--- config.mk ---
export PLATFORM = asap7
export DESIGN_NAME = counter_min_hour_flat
export DESIGN_NICKNAME = d
export VERILOG_FILES = /design/src/rtl/counter_min_hour_pkg.sv /design/src/rtl/counter_min_hour_if.sv /design/src/rtl/counter_min_hour_bcd.sv /design/src/rtl/counter_min_hour.sv /design/src/flat_wrapper.sv
export SDC_FILE = /design/constraint.sdc
export NUM_CORES = 1
export LEC_CHECK = 0
export BUFFER_PORTS_ARGS = -buffer_cell BUFx3_ASAP7_75t_R
export CORE_MARGIN = 0.5
export CORE_UTILIZATION = 57
export CORNER = BC
export DETAILED_ROUTE_END_ITERATION = 6
export PLACE_DENSITY = 0.84
export SETUP_SLACK_MARGIN = 40.0
export SYNTH_ARGS = -nofsm -noshare
export SYNTH_HDL_FRONTEND = slang
export SYNTH_HIERARCHICAL = 1
export SYNTH_MINIMUM_KEEP_SIZE = 0
export SYNTH_SLANG_ARGS = --single-unit
--- constraint.sdc ---
# times in ps, capacitances in fF
create_clock -name clock -period 510 [get_ports clock]
set_input_delay 25.5 -clock clock [delete_from_list [all_inputs] [get_ports clock]]
set_output_delay 25.5 -clock clock [all_outputs]
set_load 0.5 [all_outputs]
--- src/rtl/counter_min_hour_pkg.sv ---
// Shared constants and types for the minutes/hours stage of the wall clock.
package counter_min_hour_pkg;

  localparam int MIN_TENS_MAX = 5;
  localparam int UNITS_MAX    = 9;
  localparam int HOUR24_MAX   = 23;
  localparam int HOUR12_MIN   = 1;
  localparam int HOUR12_MAX   = 12;

  // One bit per edge-detected input level.
  typedef struct packed {
    logic carry;
    logic smin;
    logic shour;
  } edge_t;

endpackage

--- src/rtl/counter_min_hour_if.sv ---
// Control inputs and BCD display outputs of the minutes/hours stage.
interface counter_min_hour_if;
  logic       carry_sec;
  logic       load_mh;
  logic       set_min;
  logic       set_hour;
  logic [2:0] min_tens;
  logic [3:0] min_units;
  logic [1:0] hour_tens;
  logic [3:0] hour_units;
  logic       pm;
  logic       carry_day;

  modport master (
    output carry_sec, load_mh, set_min, set_hour,
    input  min_tens, min_units, hour_tens, hour_units, pm, carry_day
  );

  modport slave (
    input  carry_sec, load_mh, set_min, set_hour,
    output min_tens, min_units, hour_tens, hour_units, pm, carry_day
  );
endinterface

--- src/rtl/counter_min_hour_bcd.sv ---
// Two-digit BCD counter: +1 on inc_i, wraps from MAX_VAL to RLD_VAL.
// wrap_o flags that the current value is the wrap value.
module bcd_mod_counter
  import counter_min_hour_pkg::*;
#(
  parameter int TENS_W  = 3,
  parameter int MAX_VAL = 59,
  parameter int RLD_VAL = 0,
  parameter int RST_VAL = 0
) (
  input  logic              clock,
  input  logic              reset_n,
  input  logic              inc_i,
  output logic [TENS_W-1:0] tens_o,
  output logic [3:0]        units_o,
  output logic              wrap_o
);

  localparam logic [TENS_W-1:0] MAX_T = TENS_W'(MAX_VAL / 10);
  localparam logic [3:0]        MAX_U = 4'(MAX_VAL % 10);
  localparam logic [TENS_W-1:0] RLD_T = TENS_W'(RLD_VAL / 10);
  localparam logic [3:0]        RLD_U = 4'(RLD_VAL % 10);
  localparam logic [TENS_W-1:0] RST_T = TENS_W'(RST_VAL / 10);
  localparam logic [3:0]        RST_U = 4'(RST_VAL % 10);

  logic [TENS_W-1:0] tens_q, tens_d;
  logic [3:0]        units_q, units_d;

  assign wrap_o  = (tens_q == MAX_T) && (units_q == MAX_U);
  assign tens_o  = tens_q;
  assign units_o = units_q;

  // Next value: reload at the wrap value, otherwise BCD increment.
  always_comb begin
    tens_d  = tens_q;
    units_d = units_q;
    if (inc_i) begin
      if (wrap_o) begin
        tens_d  = RLD_T;
        units_d = RLD_U;
      end else if (units_q == 4'(UNITS_MAX)) begin
        units_d = 4'd0;
        tens_d  = tens_q + TENS_W'(1);
      end else begin
        units_d = units_q + 4'd1;
      end
    end
  end

  // Digit registers.
  always_ff @(posedge clock or negedge reset_n) begin
    if (!reset_n) begin
      tens_q  <= RST_T;
      units_q <= RST_U;
    end else begin
      tens_q  <= tens_d;
      units_q <= units_d;
    end
  end

endmodule

--- src/rtl/counter_min_hour.sv ---
// Minutes/hours stage: edge detection on the seconds carry and set pulses,
// set-mode priority, 12/24-hour wrapping, pm flag and midnight pulse.
module counter_min_hour
  import counter_min_hour_pkg::*;
#(
  parameter bit HOUR_12 = 1'b0
) (
  input  logic              clock,
  input  logic              reset_n,
  counter_min_hour_if.slave bus
);

  localparam int H_MAX = HOUR_12 ? HOUR12_MAX : HOUR24_MAX;
  localparam int H_RLD = HOUR_12 ? HOUR12_MIN : 0;
  localparam int H_RST = HOUR_12 ? HOUR12_MAX : 0;
  localparam int M_MAX = MIN_TENS_MAX * 10 + UNITS_MAX;

  edge_t lvl, prev_q, edg;
  logic  min_inc, hour_inc, min_wrap, hour_wrap, hour_is_11;
  logic  pm_q, pm_d, cday_q, cday_d;
  logic [2:0] mt;
  logic [3:0] mu;
  logic [1:0] ht;
  logic [3:0] hu;

  assign lvl = '{carry: bus.carry_sec, smin: bus.set_min, shour: bus.set_hour};
  assign edg = lvl & ~prev_q;

  // Previous-level registers; reset high so a level held through reset is not an edge.
  always_ff @(posedge clock or negedge reset_n) begin
    if (!reset_n) prev_q <= '1;
    else          prev_q <= lvl;
  end

  assign hour_is_11 = (ht == 2'd1) && (hu == 4'd1);

  // Increment requests: set mode takes the set pulses and drops the carry.
  always_comb begin
    min_inc  = 1'b0;
    hour_inc = 1'b0;
    cday_d   = 1'b0;
    if (bus.load_mh) begin
      min_inc  = edg.smin;
      hour_inc = edg.shour;
    end else if (edg.carry) begin
      min_inc  = 1'b1;
      hour_inc = min_wrap;
      cday_d   = min_wrap && (HOUR_12 ? (hour_is_11 && pm_q) : hour_wrap);
    end
  end

  // pm flips whenever the hour steps from 11 to 12.
  always_comb begin
    pm_d = HOUR_12 ? (pm_q ^ (hour_inc && hour_is_11)) : 1'b0;
  end

  // pm and midnight pulse registers.
  always_ff @(posedge clock or negedge reset_n) begin
    if (!reset_n) begin
      pm_q   <= 1'b0;
      cday_q <= 1'b0;
    end else begin
      pm_q   <= pm_d;
      cday_q <= cday_d;
    end
  end

  bcd_mod_counter #(.TENS_W(3), .MAX_VAL(M_MAX), .RLD_VAL(0), .RST_VAL(0)) u_min (
    .clock   (clock),
    .reset_n (reset_n),
    .inc_i   (min_inc),
    .tens_o  (mt),
    .units_o (mu),
    .wrap_o  (min_wrap)
  );

  bcd_mod_counter #(.TENS_W(2), .MAX_VAL(H_MAX), .RLD_VAL(H_RLD), .RST_VAL(H_RST)) u_hour (
    .clock   (clock),
    .reset_n (reset_n),
    .inc_i   (hour_inc),
    .tens_o  (ht),
    .units_o (hu),
    .wrap_o  (hour_wrap)
  );

  assign bus.min_tens   = mt;
  assign bus.min_units  = mu;
  assign bus.hour_tens  = ht;
  assign bus.hour_units = hu;
  assign bus.pm         = pm_q;
  assign bus.carry_day  = cday_q;

endmodule

--- src/flat_wrapper.sv ---
// flat-port wrapper written by rule: the top's interface ports become plain ports
module counter_min_hour_flat import counter_min_hour_pkg::*;
#(
  parameter bit HOUR_12 = 1'b0
)
  (clock, reset_n, bus_carry_sec, bus_load_mh, bus_set_min, bus_set_hour, bus_min_tens, bus_min_units, bus_hour_tens, bus_hour_units, bus_pm, bus_carry_day);
  counter_min_hour_if bus_i ();
  input  logic clock;
  input  logic reset_n;
  input wire logic [$bits(bus_i.carry_sec)-1:0] bus_carry_sec;
  input wire logic [$bits(bus_i.load_mh)-1:0] bus_load_mh;
  input wire logic [$bits(bus_i.set_min)-1:0] bus_set_min;
  input wire logic [$bits(bus_i.set_hour)-1:0] bus_set_hour;
  output wire logic [$bits(bus_i.min_tens)-1:0] bus_min_tens;
  output wire logic [$bits(bus_i.min_units)-1:0] bus_min_units;
  output wire logic [$bits(bus_i.hour_tens)-1:0] bus_hour_tens;
  output wire logic [$bits(bus_i.hour_units)-1:0] bus_hour_units;
  output wire logic [$bits(bus_i.pm)-1:0] bus_pm;
  output wire logic [$bits(bus_i.carry_day)-1:0] bus_carry_day;
  assign bus_i.carry_sec = bus_carry_sec;
  assign bus_i.load_mh = bus_load_mh;
  assign bus_i.set_min = bus_set_min;
  assign bus_i.set_hour = bus_set_hour;
  assign bus_min_tens = bus_i.min_tens;
  assign bus_min_units = bus_i.min_units;
  assign bus_hour_tens = bus_i.hour_tens;
  assign bus_hour_units = bus_i.hour_units;
  assign bus_pm = bus_i.pm;
  assign bus_carry_day = bus_i.carry_day;
  counter_min_hour #(.HOUR_12(HOUR_12)) u_core (.clock(clock), .reset_n(reset_n), .bus(bus_i));
endmodule
==> impl_metrics.tcl, run 1 <==
set metrics [dict create \
    clk_latency_ps 32 \
    crit_type "reg2reg" \
    n_fill_cell 108 \
    grt_max_degree 18 \
    yosys_most_used_dff "DFFASRHQNx1" \
    gp_congestion 0.512 \
    power.density_nw_per_um2 12800 \
    cts-resized-gates 0 \
    cts.path.max_buffers 2 \
    htreeDepth 1 \
    async_reset_ff_share_pct 100 \
    drc_errors 0 \
    worst_ep_required_time_ps 528 \
    clk_pin_slew_ps 21 \
    vias 896 \
    post-cts-setup-buffers 0 \
    design_area_sq_um 16.4 \
    finalSetupViolations 0 \
    crit_start "u_core/u_min/units_o[0]" \
    grt_pass1_vias 834 \
    dieArea_sq_um 32.6 \
    wirelength_microns 203 \
    first_iter_violations 9 \
    io_pins 21 \
    port_buffers 19 \
    timing.critical_path.cells "INVx2 > AND4x2 > AND4x1 > AND3x1 > AO21x1 > NAND2x2 > OR5x1 > AOI22x1" \
    status "complete, no violations" \
    hp-class "in2async" \
    synth_top_area_cell "DFFASRHQNx1" \
    r2r-start "u_core/u_min/units_o[0]" \
    clock.fmax_mhz 4040 \
    multiInputGateArea_sq_um 5.03 \
    hold_violations 0 \
    rows 17 \
    synth.distinct_cells 29 \
    antenna_cells 0 \
    die_y_microns 5.71 \
    maxCapViolCount 0 \
    ir_drop_uv 4560 \
    numCtsBuffers 3 \
    cts_tree "done" \
    tns_ps 0 \
    skew_ps 2.32 \
    synthTopCellsByArea "DFFASRHQNx1, XNOR2x2, AO21x1" \
    grtUsageTotal_pct 7.88 \
    synthesis.area_sq_um 12.6 \
    seq_area_frac_synth_pct 51.0 \
    crit_path_top_delay_cell "DFFASRHQNx1" \
    cp_slowest_stage_delay_ps 55 \
    worst_slew_pin_slew_ps 47.9 \
    dieWidth_microns 5.71 \
    start_util_pct 59.2 \
    globalRouteOverflowTotal 0 \
    ant_nets 0 \
    synth_seq_cells 17 \
    via_per_inst 5.74 \
    r2r_cells 8 \
    dp_hpwl_microns 162 \
    maxSlewViolCount 0 \
    worstSetupEndpointType "flop" \
    p_leak_nw 8.32 \
    critPathMaxFanout 6 \
    rsz0062_at_grt "no" \
    critPathCapture "u_core/u_hour/tens_o[1]" \
    core_area_sq_um 21.3 \
    fin_nets 129 \
    yosys_warnings 35 \
    dr.pass1.iters 2 \
    wl_per_cell_microns 1.30 \
    r2r_end "u_core/u_hour/tens_o[1]" \
    cts_root_buffer "BUFx2" \
    grt_pass1_wl_microns 343 \
    maxSlewHeadroom_pct 85.0 \
    yosysTopAreaCellShare_pct 51.0 \
    crit_arrival_ps 266 \
    rrSetupSlack_ps 263 \
    syn_inst 82 \
    dpl-instance-area_sq_um 15.8 \
    ff_latch_area_sq_um 6.44 \
    fin_crit_sh_pct 48.5 \
    syn2layout_area_growth_pct 29.9 \
    synth.avg_cell_area_sq_um 0.154 \
    clock-sinks 17 \
    period_needed_ps 247 \
    cp-start-kind "flop" \
    drive_gt1_share_pct 43.4 \
]
[cells in the final DEF (no fill, tap or decap), drive strengths merged]
cell type  count
OR5            2
INV           16
XNOR2          6
NOR2           2
NAND2          4
AND4           6
AO22           1
BUF           27
AO21           7
AND2           2
TIEHI         17
OR3            1
OR4            2
DFFASRHQN     17
TIELO          1
AO32           1
AND3           5
AND5           1
AOI22          1
OA21           1
OAI21          2
[report_power, final]
part / switching (mW) / internal [mW]
Sequential: 0.0227 / 0.0694
Clock: 0.0148 / 0.0105
Combinational: 0.0407 / 0.0515
[cell usage after synthesis, types with 2 or more instances]
| library cell | instances |
|---|---|
| INVx4 | 2 |
| INVx3 | 2 |
| AO21x1 | 6 |
| XNOR2x2 | 6 |
| AND2x2 | 2 |
| OAI21x1 | 2 |
| DFFASRHQNx1 | 17 |
| INVx2 | 4 |
| AND4x1 | 3 |
| AND4x2 | 3 |
| AND3x1 | 4 |
| NAND2x1 | 3 |
| NOR2x1 | 2 |
| OR4x1 | 2 |
| INVx1 | 8 |
| TIEHIx1 | 3 |
[layer usage]
| metal | vias to the layer above | global-route usage, % | wire length [microns] |
|---|---|---|---|
| M7 | - | 0 | 0 |
| M6 | 0 | 0 | 0 |
| M5 | 0 | 2.61 | 7 |
| M4 | 15 | 1.77 | 20 |
| M3 | 60 | 15.7 | 104 |
| M2 | 487 | 18.6 | 70 |
| M1 | 334 | - | - |
[metrics by stage]
stage | utilization [%] | hold WS, ps | worst slack, ps | instances | power (mW)
4_1_cts | 76.9 | 2.26 | 265 | 156 | 0.209
3_3_place_gp | 74.2 | 26.3 | 271 | 148 | 0.183
2_1_floorplan | - | -0.292 | 276 | 96 | 0.151
6_report | 76.9 | 2.52 | 263 | 156 | 0.209
5_1_grt | 76.9 | 1.70 | 259 | 156 | 0.215
3_5_place_dp | 74.2 | 26.3 | 268 | 148 | 0.184
[final cells by class]
class | instances | area share (%)
Timing Repair Buffer | 23 | 11.9
Multi-Input combinational cell | 44 | 30.7
Tie cell | 18 | 4.80
Clock buffer | 4 | 1.78
Inverter | 16 | 5.51
Tap cell | 34 | 6.04
Sequential cell | 17 | 39.3
[flip-flops by register name, summed over array words and instances (netlist names)]
| name | count |
|---|---|
| u_core/u_hour/units_o | 4 |
| u_core/u_min/units_o | 4 |
| u_core/prev_q | 3 |
| u_core/u_min/tens_o | 3 |
| u_core/u_hour/tens_o | 2 |
| u_core/bus.carry_day | 1 |
[how the worst min path moves through the flow]
stage,startpoint,endpoint,slack [ps],cells past startpoint
2_1_floorplan,reset_n,u_core/prev_q[0],-0.3,0
3_3_place_gp,bus_set_hour,u_core/prev_q[0],26,1
3_5_place_dp,bus_set_min,u_core/prev_q[1],26,1
4_1_cts,bus_set_min,u_core/prev_q[1],2,2
5_1_grt,bus_set_hour,u_core/prev_q[0],2,2
6_report,reset_n,u_core/u_min/units_o[2],3,2
[repair_timing]
item	CTS	global route
hold endpoints to repair	20	0
setup endpoints to repair	0	0
hold buffers	4	0
[worst max-delay path, delay by kind of cell (launching register included)]
kind                   cells  cell delay, ps
buffers and inverters      1              16
flip-flops                 1              55
AO/OA/AOI/OAI              2              43
AND/OR/NAND/NOR            5             119
[kinds of logic (layout without fill, tap and decap cells)]
logic type / Yosys count / count (layout) / share of synthesized area, %
other: 4 / 18 / 1.39
XOR/XNOR: 6 / 6 / 7.62
buffers and inverters: 17 / 43 / 7.74
AND/OR/NAND/NOR: 25 / 25 / 21.5
flip-flops: 17 / 17 / 51.0
AO/OA/AOI/OAI: 13 / 13 / 10.7
No activity file was read; power rests on OpenSTA's default activity.
==> run 2: changes to the inputs <==
--- a/config.mk
+++ b/config.mk
@@ -7,10 +7,10 @@
 export LEC_CHECK = 0
 export BUFFER_PORTS_ARGS = -buffer_cell BUFx3_ASAP7_75t_R
 export CORE_MARGIN = 0.5
-export CORE_UTILIZATION = 57
+export CORE_UTILIZATION = 48
 export CORNER = BC
 export DETAILED_ROUTE_END_ITERATION = 6
-export PLACE_DENSITY = 0.84
+export PLACE_DENSITY = 0.75
 export SETUP_SLACK_MARGIN = 40.0
 export SYNTH_ARGS = -nofsm -noshare
 export SYNTH_HDL_FRONTEND = slang
==> constraint.sdc (replaced) <==
# times in ps, capacitances in fF
create_clock -name clock -period 210 [get_ports clock]
set_input_delay 10.5 -clock clock [delete_from_list [all_inputs] [get_ports clock]]
set_output_delay 10.5 -clock clock [all_outputs]
set_load 0.5 [all_outputs]
==> run 2 against run 1 <==
  * Sequential power up 130%
  * Non-clock buffer count up 26
  * Via count up 12%
  * The flow now finishes with violations (negative setup slack)
  * Largest cell class unchanged
  * Routed wire length up 14%
  * Global-route usage up 0.99 points
  * Design area up 14%
  * Die area up 15%
==> impl_metrics.tcl, run 2 (synthesis results as in run 1) <==
set metrics [dict create \
    rrSetupSlack_ps -7 \
    hp-class "in2async" \
    dp_hpwl_microns 164 \
    power.density_nw_per_um2 30700 \
    clk_latency_ps 33 \
    crit_path_top_delay_cell "DFFASRHQNx1" \
    hold_violations 0 \
    fin_crit_sh_pct 104 \
    dr.pass1.iters 3 \
    power_switching_uw 202 \
    pre_cts_ws_ps -6.14 \
    ir_drop_uv 13300 \
    p_leak_nw 10.2 \
    timing.critical_path.cells "INVx1 > AND4x2 > AND4x1 > AND3x1 > AO21x2 > AND4x1 > XNOR2x2 > NOR2x1" \
    tns_ps -13.6 \
    globalRouteOverflowTotal 0 \
    crit_type "reg2reg" \
    clock-sinks 17 \
    first_iter_violations 25 \
    htreeDepth 1 \
    numCtsBuffers 3 \
    p_clk_share_pct 11.0 \
    cts_tree "done" \
    ant_nets 0 \
    clock.fmax_mhz 4600 \
    grt_pass1_wl_microns 393 \
    wl_per_cell_microns 1.26 \
    period_needed_ps 217 \
    worstSetupEndpointType "flop" \
    maxCapViolCount 0 \
    vias 1003 \
    finalSetupViolations 3 \
    rsz0062_at_grt "yes" \
    cts_root_buffer "BUFx2" \
    via_per_inst 5.45 \
    maxSlewViolCount 0 \
    io_pins 21 \
    violations "negative setup slack" \
    die_y_microns 6.13 \
    status "complete, but fails checks" \
    start_util_pct 51.2 \
    wirelength_microns 231 \
    cp_slowest_stage_delay_ps 45 \
    r2r_end "u_core/u_hour/units_o[3]" \
    fin_ws_ps -7.46 \
    n_fill_cell 131 \
    hold_ws_ps 3.68 \
    critPathBufInv 1 \
    cp_top_family "simple AND/OR/NAND/NOR gates" \
    dieWidth_microns 6.13 \
    syn2layout_area_growth_pct 47.8 \
    fin_nets 155 \
    r2r_cells 8 \
    final_common_cell "BUFx3" \
    combinationalPowerShare_pct 52.6 \
    cp_common_cell "AND4x1" \
    grt_max_degree 18 \
    r2r-start "u_core/u_min/units_o[3]" \
    skew_ps 2.10 \
    final_cell_mix "BUFx3, DFFASRHQNx1, TIEHIx1" \
    drive_gt1_share_pct 55.4 \
    worst_slew_pin_slew_ps 58.5 \
    cts.path.max_buffers 2 \
    clk_pin_slew_ps 21 \
    maxSlewHeadroom_pct 81.7 \
    drc_errors 0 \
    port_buffers 19 \
    rows 18 \
    grtUsageTotal_pct 8.86 \
    internal-power_uw 371 \
    dieArea_sq_um 37.6 \
    worst_ep_required_time_ps 230 \
    core_area_sq_um 24.7 \
    crit_arrival_ps 238 \
    p_sw_share_pct 35.3 \
    gp_congestion 0.498 \
    critPathMaxFanout 5 \
    cp-start-kind "flop" \
    grt_pass1_vias 962 \
    antenna_cells 0 \
    p_seq_share_pct 36.4 \
]
## run 2: cell count changes in the layout (fill, tap and decap cells not counted)
cell / delta
AO21x1: -1
BUFx3: +18
INVx1: -1
AO32x2: +1
INVx2: +1
AO32x1: -1
BUFx2: +8
AO21x2: +1
## run 2: worst max path at each step
stage                                  startpoint                        to  slack (ps)  depth (start not counted)
after floorplan           u_core/u_min/units_o[0]  u_core/u_hour/units_o[3]         -15                          8
after global placement    u_core/u_min/units_o[0]  u_core/u_hour/units_o[3]          -2                          8
after detailed placement  u_core/u_min/units_o[3]  u_core/u_hour/units_o[3]          -6                          8
after CTS                 u_core/u_min/units_o[3]  u_core/u_hour/units_o[3]          -9                          8
after global routing      u_core/u_min/units_o[3]  u_core/u_hour/units_o[3]         -13                          8
final                     u_core/u_min/units_o[3]  u_core/u_hour/units_o[3]          -7                          8
## run 2: final cells by class
type                            count  area (sq um)  share of cell area (%)
Multi-Input combinational cell     44          5.06                    27.1
Tap cell                           36          1.05                    5.62
Tie cell                           18         0.787                    4.22
Inverter                           16         0.919                    4.92
Sequential cell                    17          6.44                    34.5
Timing Repair Buffer               49          4.11                    22.0
Clock buffer                        4         0.292                    1.56
## run 2: per-stage QoR
step	cells	power (mW)	area, sq um	utilization [%]
after detailed placement	161	0.488	16.9	68.3
after global placement	161	0.486	16.9	68.3
final	184	0.573	18.7	75.7
after CTS	181	0.572	18.4	74.5
after global routing	184	0.595	18.7	75.7
after floorplan	96	0.367	13.3	-
## run 2: per-layer routing
metal,vias up,track usage (%),wire length [microns]
M1,386,-,-
M2,537,19.3,82
M3,67,17.3,115
M4,13,3.67,25
M5,0,3.78,7
M6,0,0,0
M7,-,0,0
## run 2: power by group through the flow
| stage | clock [mW] | sequential [mW] | combinational (mW) |
|---|---|---|---|
| final | 0.0628 | 0.209 | 0.302 |
| after global routing | 0.0685 | 0.212 | 0.314 |
| after CTS | 0.0642 | 0.209 | 0.299 |
| after detailed placement | 0 | 0.212 | 0.276 |
| after global placement | 0 | 0.211 | 0.274 |
| after floorplan | 0 | 0.220 | 0.147 |
## run 2: tightest hold or removal path, cell delays in order
cell,delay [ps]
BUFx2,10
BUFx3,11
BUFx2,30
## run 2: what timing repair did
item | in CTS | in global routing
setup endpoints to repair | 8 | 8
hold endpoints to repair | 21 | 0
setup buffers | 4 | 3
resized for setup | 1 | 1
pin swaps | 5 | 2
hold buffers | 12 | 0
